### src/rtl/exec_step_controller.sv
// exec_step_controller
// Sequences the single-cycle RISC-V core: issues a one-cycle cpu_en pulse
// either on a manual single-step request or, in RUN mode, once every RUN_DIV
// clock cycles. Counts issued pulses (wrapping at 2^CNT_W).
//
// Optional feature, macro EXEC_BREAKPOINT_EN:
//   when defined, the PC reported by the core on the cycle after each RUN
//   pulse is compared with bp_addr; a match parks the controller in BREAK.
//   When undefined, BREAK is unreachable, bp_hit is tied low and pc_in /
//   bp_addr are ignored.
module exec_step_controller #(
    parameter int RUN_DIV = 25000000,
    parameter int CNT_W   = 16,
    parameter int PC_W    = 32
) (
    input  logic             clk,
    input  logic             reset,
    input  logic             step_req,
    input  logic             run_toggle,
    input  logic [PC_W-1:0]  pc_in,
    input  logic [PC_W-1:0]  bp_addr,
    output logic             cpu_en,
    output logic             running,
    output logic             bp_hit,
    output logic [CNT_W-1:0] step_count
);

    localparam int DIV_W = (RUN_DIV > 2) ? $clog2(RUN_DIV) : 1;
    localparam logic [DIV_W-1:0] DIV_LAST = DIV_W'(RUN_DIV - 1);

    typedef enum logic [1:0] {
        S_IDLE,
        S_STEP,
        S_RUN,
        S_BREAK
    } state_t;

    state_t           state;
    state_t           next_state;
    logic [DIV_W-1:0] divider;
    logic [DIV_W-1:0] next_div;
    logic             div_wrap;
    logic             run_pulse;
    logic             bp_match;

    // Outputs decode straight from the state register so an asynchronous
    // reset drops them in the same instant.
    assign running = (state == S_RUN);
    assign cpu_en  = (state == S_STEP) || run_pulse;
    assign div_wrap = (divider == DIV_LAST);

`ifdef EXEC_BREAKPOINT_EN
    logic run_pulse_q;   // a RUN pulse was issued last cycle: pc_in is fresh
    logic skip_q;        // first pulse after resuming from BREAK is not compared

    assign bp_hit   = (state == S_BREAK);
    assign bp_match = run_pulse_q && !skip_q && (pc_in == bp_addr);

    // Track the post-pulse compare slot and the resume-from-break exemption.
    always_ff @(posedge clk or negedge reset) begin
        if (!reset) begin
            run_pulse_q <= 1'b0;
            skip_q      <= 1'b0;
        end else begin
            run_pulse_q <= run_pulse;
            if (state == S_BREAK && run_toggle) begin
                skip_q <= 1'b1;
            end else if (state == S_IDLE && run_toggle) begin
                skip_q <= 1'b0;
            end else if (state == S_RUN && run_pulse_q) begin
                skip_q <= 1'b0;
            end
        end
    end
`else
    logic unused_bp;

    assign bp_hit    = 1'b0;
    assign bp_match  = 1'b0;
    assign unused_bp = ^{pc_in, bp_addr};
`endif

    // Next-state, run pulse and divider update.
    // NOTE: every signal assigned here gets a default first so no path can
    // leave it unassigned and infer a latch.
    always_comb begin
        next_state = state;
        next_div   = '0;
        run_pulse  = 1'b0;
        case (state)
            S_IDLE: begin
                // run_toggle has priority: a coincident step_req is dropped.
                if (run_toggle) begin
                    next_state = S_RUN;
                end else if (step_req) begin
                    next_state = S_STEP;
                end
            end
            S_STEP: begin
                next_state = S_IDLE;
            end
            S_RUN: begin
                // Leaving RUN on the pulse cycle suppresses that pulse.
                run_pulse = div_wrap && !run_toggle;
                if (run_toggle) begin
                    next_state = S_IDLE;
                end else if (bp_match) begin
                    next_state = S_BREAK;
                end
            end
            S_BREAK: begin
                if (run_toggle) begin
                    next_state = S_RUN;
                end else if (step_req) begin
                    next_state = S_STEP;
                end
            end
            default: begin
                next_state = S_IDLE;
            end
        endcase

        // Divider only runs while staying in RUN; any entry starts from zero.
        if (state == S_RUN && next_state == S_RUN) begin
            next_div = div_wrap ? '0 : divider + DIV_W'(1);
        end
    end

    // State, divider and retired-step counter registers.
    // NOTE: sequential state uses non-blocking assignments so all registers
    // update together from the values seen before the edge.
    always_ff @(posedge clk or negedge reset) begin
        if (!reset) begin
            state      <= S_IDLE;
            divider    <= '0;
            step_count <= '0;
        end else begin
            state   <= next_state;
            divider <= next_div;
            if (cpu_en) begin
                step_count <= step_count + CNT_W'(1);
            end
        end
    end

endmodule
### config.mk
export PLATFORM = asap7
export DESIGN_NAME = exec_step_controller
export DESIGN_NICKNAME = d
export VERILOG_FILES = /design/src/rtl/exec_step_controller.sv
export SDC_FILE = /design/constraint.sdc
export NUM_CORES = 1
export LEC_CHECK = 0
export ABC_AREA = 1
export ABC_CLOCK_PERIOD_IN_PS = 500
export BUFFER_PORTS_ARGS = -buffer_cell BUFx2_ASAP7_75t_R
export CAP_MARGIN = 30
export CORE_ASPECT_RATIO = 0.6
export CORE_UTILIZATION = 25
export CORNER = TC
export CTS_CLUSTER_SIZE = 20
export DETAILED_ROUTE_END_ITERATION = 8
export SETUP_SLACK_MARGIN = 40.0
export SLEW_MARGIN = 40
export SYNTH_ARGS = -nofsm -noshare
export SYNTH_HDL_FRONTEND = slang
export SYNTH_SLANG_ARGS = --single-unit
### constraint.sdc
# times in ps, capacitances in fF
create_clock -name clk -period 500 [get_ports clk]
set_input_delay 25 -clock clk [delete_from_list [all_inputs] [get_ports clk]]
set_output_delay 25 -clock clk [all_outputs]
set_load 10 [all_outputs]
==> metrics, run 1 <==
first-pass GRT wire length 1310 um; Worst Path Required 475 ps; GP Congestion 0.532; CP startpoint kind flop; Worst path slowest cell AND3x1; worst reg2reg path depth 6; Vias/cell 6.20; min Tclk post-route 413 ps; Hold Worst Slack 5.94 ps; RSZ-0062 raised after global routing no; share of layout cells above drive strength 1 0.296; crit-path max FO 14; Die ar. 234 um2; Setup Viol. Count Final 0; Internal 0.134 mW; CTS tree done; Final ANT Viol Nets 0; reg2reg end step_count[2]; PortBufs 21; Clock Skew 4.19 ps; Crit. End Element output pin; Slew @ Worst Pin 144 ps; core footprint 170 um2; worst vdd ir 1.34 mV; dpl ws 136 ps; critical path's top delay family buffers and inverters; Reg power frac 0.309; Worst slew margin 0.552; max-slew violations 0; status complete, no violations; DRT iter0 DRCs 36; setup_tns 0 ps; Max H-tree Level 2; final hold vios 0; Worst Hold Launch run_toggle; WL/cell 1.73 um; Comb power frac 0.440; Setup WS post-layout 86.9 ps; FF+latch count, synth 43; Post-route DRC 0; Bufs and invs on worst path 3; Mean Syn Cell Area 0.140 um2; DP Area 49.0 um2; area delta synth->final 14.8%; Leak Pwr 35.2 nW; hpwl dp 622 um; # diodes 0; fin crit share 0.826; Netlist cell types 29; CTS Buffer Depth 2; postcts setup bufs 0; Worst R2R Setup Slack 133 ps; vias in the first global route 2634; ys flop type DFFASRHQNx1; Net Sw Frac 0.482; placement row count 37; Critical path origin state[1]; Setup CP Type flop to output pin; CTS sink count 43; root buffer cell BUFx4; largest net degree at the start of global routing 18; Power Total 0.258 mW; FMAX 2420 MHz; Post-Syn Area 43.7 um2; worst flop-to-flop path startpoint state[1]; Die Y-Extent 12.2 um; final instance area 50.2 um2; P per Cell Area 5140 nW/um2; crit-path cells INVx1 > AND3x1 > INVx2 > OAI21x1 > BUFx2; total gr overflow 0; final wirelength 792 um; Cells after Synth 313; Initial Util 0.257; Hold Path Sink divider[0]; GRT Util Overall 0.0439; Worst-Skew Late Latency 59 ps; I/O Pins 87; clock-pin slew of the registers on the worst-case setup and hold paths 28 ps; Hold WC Path Type input port to flop; slowest stage delay, CP 84 ps; switching power 0.124 mW; Crit. path cell count 5; post-synthesis sequential area ratio 0.373; WHS Path Cells 4; cts bufs inserted 5; first-pass iteration count of the detailed router 2; asr flop ratio synth 1.00; nets 452; DR vias 2844; Max Cap Violations 0; YS warnings 1; clock power share 0.250; die width 19.1 um; Crit path arrival time 388 ps
[cells in the final DEF, fill, tap and decap left out, drive strengths merged, types with 8 or more instances in the layout]
cell,instances
NAND3,12
BUF,36
TIEHI,43
INV,45
OAI21,15
XOR2,18
AOI21,8
NOR2,41
DFFASRHQN,43
NAND2,62
AND3,17
AND2,14
[metrics by stage]
| step | instances | utilization |
|---|---|---|
| floorplan | 355 | - |
| global placement | 444 | 0.286 |
| detailed placement | 446 | 0.288 |
| CTS | 459 | 0.296 |
| global route | 459 | 0.296 |
| finish | 459 | 0.296 |
[cell families (layout without fill, tap and decap cells)]
| logic type | after synthesis | count (layout) | synth area share |
|---|---|---|---|
| buffers and inverters | 51 | 81 | 0.0653 |
| DFF | 43 | 43 | 0.373 |
| and+or+nand+nor | 161 | 161 | 0.396 |
| other | 2 | 44 | 0.00200 |
| xor gates and xnor gates | 21 | 21 | 0.0770 |
| AOI/OAI and AO/OA | 35 | 35 | 0.0873 |
[layout make-up]
cell class	count	area [um2]
Clock buffer	6	0.714
Clock inverter	2	0.175
Fill cell	774	120
Inverter	43	2.01
Multi-Input combinational cell	217	24.5
Sequential cell	43	16.3
Tap cell	74	2.16
Tie cell	44	1.92
Timing Repair Buffer	30	2.45
[routing by layer]
metal / global-route usage / vias to the layer above / routed length (um)
M7: 0 / - / 0
M6: 0 / 0 / 0
M5: 0.0104 / 0 / 17
M4: 0.0139 / 21 / 56
M3: 0.0735 / 130 / 335
M2: 0.118 / 1625 / 382
M1: - / 1068 / -
[how the worst max path moves through the flow]
stage | to | slack, ps
5_1_grt | cpu_en | 69
3_5_place_dp | step_count[2] | 136
3_3_place_gp | step_count[3] | 138
2_1_floorplan | step_count[12] | 201
6_report | cpu_en | 87
4_1_cts | cpu_en | 86
[cells in the mapped netlist, types with 6 or more instances]
master       instances  area, um2
NAND2x2             22       3.21
AND3x1              16       1.40
NAND2x1             40       3.50
INVx2                9      0.525
NOR2x1              39       3.41
AOI21x1              8      0.933
AND2x2              13       1.14
NAND3x1             10       1.60
OAI21x1             15       1.75
INVx1               34       1.49
AO21x1               7      0.612
XOR2x2              18       2.89
DFFASRHQNx1         43       16.3
NOR3x1               7       1.12
BUFx2                6      0.437
[tightest hold or removal path, stage by stage]
cell and delay, ps:
BUFx2 13, BUFx2 15, INVx1 11, AND3x1 18
[sequential cells by signal, indices dropped and copies added, names as in the netlist]
register,flops
divider,25
state,2
step_count,16
[power groups by stage]
stage	Sequential, mW	Clock [mW]	Combinational [mW]
floorplan	0.0812	0	0.0987
global placement	0.0818	0	0.112
detailed placement	0.0821	0	0.113
CTS	0.0800	0.0667	0.114
global route	0.0806	0.0693	0.119
finish	0.0799	0.0646	0.114
[what timing repair did]
item / CTS / global route
hold endpoints to repair: 15 / 0
hold buffers: 5 / 0
resized for setup: 0 / 0
No activity file was read; power rests on OpenSTA's default activity.
==> inputs of run 2 (changes only) <==
--- a/config.mk
+++ b/config.mk
@@ -5,8 +5,8 @@
 export SDC_FILE = /design/constraint.sdc
 export NUM_CORES = 1
 export LEC_CHECK = 0
-export ABC_AREA = 1
-export ABC_CLOCK_PERIOD_IN_PS = 500
+export ABC_AREA = 0
+export ABC_CLOCK_PERIOD_IN_PS = 400
 export BUFFER_PORTS_ARGS = -buffer_cell BUFx2_ASAP7_75t_R
 export CAP_MARGIN = 30
 export CORE_ASPECT_RATIO = 0.6
==> constraint.sdc (replaced) <==
# times in ps, capacitances in fF
create_clock -name clk -period 400 [get_ports clk]
set_input_delay 20 -clock clk [delete_from_list [all_inputs] [get_ports clk]]
set_output_delay 20 -clock clk [all_outputs]
set_load 10 [all_outputs]
==> metrics, run 2 <==
status complete, no violations; top cells by count, synth 43 x DFFASRHQNx1, 25 x INVx1, 22 x AND3x1; ys flop type DFFASRHQNx1; reg2reg end step_count[15]; CP startpoint kind flop; # diodes 0; Slew @ Worst Pin 112 ps; RSZ-0062 raised after global routing yes; root buffer cell BUFx4; largest area contributor in the netlist DFFASRHQNx1; fin crit share 0.889; GRT Util Overall 0.0402; PortBufs 21; Final ANT Viol Nets 0; Vias/cell 5.97; area share of the largest cell type after synthesis 0.531; final hold vios 0; Mean Syn Cell Area 0.154 um2; Layout fillers 560; Largest register FFs 25; worst reg2reg path depth 6; CTS Buffer Depth 2; FF+latch count, synth 43; Netlist cell types 23; Non-Filler Instances 357; Most flops, register divider; first-pass GRT wire length 883 um; largest net degree at the start of global routing 19; Setup CP Type flop to flop; Setup Viol. Count Final 0; Crit. End Element flop; clock-pin slew of the registers on the worst-case setup and hold paths 25 ps; die width 16.3 um; hpwl dp 383 um; Worst path slowest cell DFFASRHQNx1; WL/cell 1.51 um; Clock Skew 3.79 ps; final wirelength 539 um; Hold WC Path Type input port to asynchronous set/reset pin; register area 16.3 um2; placed insts 326; Post-route DRC 0; most frequent CP cell OR4x2; DRT iter0 DRCs 43; Die Y-Extent 10.6 um; CTS tree done; worst flop-to-flop path startpoint step_count[0]; first-pass iteration count of the detailed router 2; Post-Syn Area 30.7 um2; top cells by area, synth DFFASRHQNx1 53%, AND3x1 6.3%, OR3x1 5.7%; share of layout cells above drive strength 1 0.322; DR vias 2132; Worst Path Required 440 ps; crit-path cells OR4x2 > OR4x2 > OR3x1 > OR4x1 > OR5x1 > XNOR2x1; Initial Util 0.257; Worst R2R Setup Slack 44 ps; total gr overflow 0; nets 362; Worst-Skew Late Latency 58 ps; Crit path arrival time 395 ps; Worst slew margin 0.650; asr flop ratio synth 1.00; CTS sink count 43; Max Cap Violations 0; Leak Pwr 29.6 nW; slowest stage delay, CP 64 ps; Bufs and invs on worst path 0; crit-path max FO 4; Cells after Synth 200; Max H-tree Level 2; most common cell in the synthesized netlist DFFASRHQNx1; core footprint 119 um2; Crit. path cell count 6; area delta synth->final 27.8%; GP Congestion 0.520; FMAX 2810 MHz; vias in the first global route 1902; setup_tns 0 ps; min Tclk post-route 356 ps; P per Cell Area 8900 nW/um2; critical path's top delay family simple AND/OR/NAND/NOR gates; worst vdd ir 2.01 mV; post-synthesis sequential area ratio 0.531; Die ar. 173 um2; YS warnings 1; I/O Pins 87; biggest regs divider (25), step_count (16), state (2); placement row count 31; multi-input logic area 12.9 um2; most frequent cells in the layout 43 x DFFASRHQNx1, 43 x TIEHIx1, 26 x BUFx2; max-slew violations 0; cts bufs inserted 5
run 2: changes by cell type after synthesis, sizes merged, moves of 11 or more:
| cell | before | now |
|---|---|---|
| INV | 43 | 25 |
| NAND2 | 62 | 17 |
| NAND3 | 12 | 0 |
| NOR2 | 41 | 1 |
| OR3 | 1 | 20 |
| OR4 | 3 | 14 |
| XOR2 | 18 | 4 |
run 2: stage by stage:
stage / util / power, mW / setup WS (ps) / area (um2) / hold slack (ps)
after floorplan: - / 0.227 / 42.0 / 32.6 / -1.16
after global placement: 0.301 / 0.253 / 32.4 / 35.9 / 53.1
after detailed placement: 0.304 / 0.255 / 30.6 / 36.2 / 33.1
after CTS: 0.322 / 0.346 / 42.6 / 38.4 / 1.65
after global routing: 0.329 / 0.362 / 37.6 / 39.3 / 1.60
final: 0.329 / 0.350 / 44.4 / 39.3 / 1.55
run 2: worst max-delay path by stage:
stage | start | endpoint | slack, ps
floorplan | step_count[0] | step_count[15] | 42
global placement | divider[2] | step_count[11] | 32
finish | step_count[0] | step_count[15] | 44
detailed placement | divider[2] | step_count[11] | 31
CTS | divider[0] | step_count[6] | 43
global route | step_count[0] | step_count[15] | 38
run 2: final cells by class:
cell class | count | share of cell area
Clock inverter | 1 | 0.00186
Inverter | 25 | 0.0279
Tie cell | 44 | 0.0490
Clock buffer | 7 | 0.0227
Timing Repair Buffer | 50 | 0.110
Sequential cell | 43 | 0.415
Multi-Input combinational cell | 125 | 0.328
Tap cell | 62 | 0.0460
run 2: kinds of logic after synthesis:
logic type,synth area share
compound gates,0.0522
xor+xnor,0.0807
buf+inv,0.0479
flops,0.531
other cells,0.00285
simple gates,0.286
run 2: where the power goes:
group / switching, mW / internal [mW] / leakage (nW) / total (mW)
sequential: 0.0136 / 0.107 / 6.85 / 0.120
combinational: 0.0898 / 0.0542 / 21.6 / 0.144
clock: 0.0427 / 0.0425 / 1.22 / 0.0852
total: 0.146 / 0.204 / 29.6 / 0.350
run 2: worst reg2reg max path, stage by stage (launching register included):
cell	delay, ps
DFFASRHQNx1	64
OR4x2	55
OR4x2	55
OR3x1	44
OR4x1	50
OR5x1	56
XNOR2x1	14
run 2: what timing repair did:
| action | 4_1_cts | 5_1_grt |
|---|---|---|
| endpoints found under the setup margin | 9 | 8 |
| gates cloned | 0 | 0 |
| setup buffers | 8 | 9 |
| hold buffers | 6 | 0 |
| endpoints found under the hold margin | 18 | 0 |
| gates resized for setup | 3 | 2 |
| pin swaps | 1 | 4 |
run 2: routing by layer:
| layer | track usage | routed length (um) | up-vias |
|---|---|---|---|
| M5 | 0.0129 | 13 | 0 |
| M1 | - | - | 802 |
| M3 | 0.0651 | 223 | 111 |
| M2 | 0.101 | 255 | 1199 |
| M6 | 0 | 0 | 0 |
| M7 | 0 | 0 | - |
| M4 | 0.0191 | 47 | 20 |
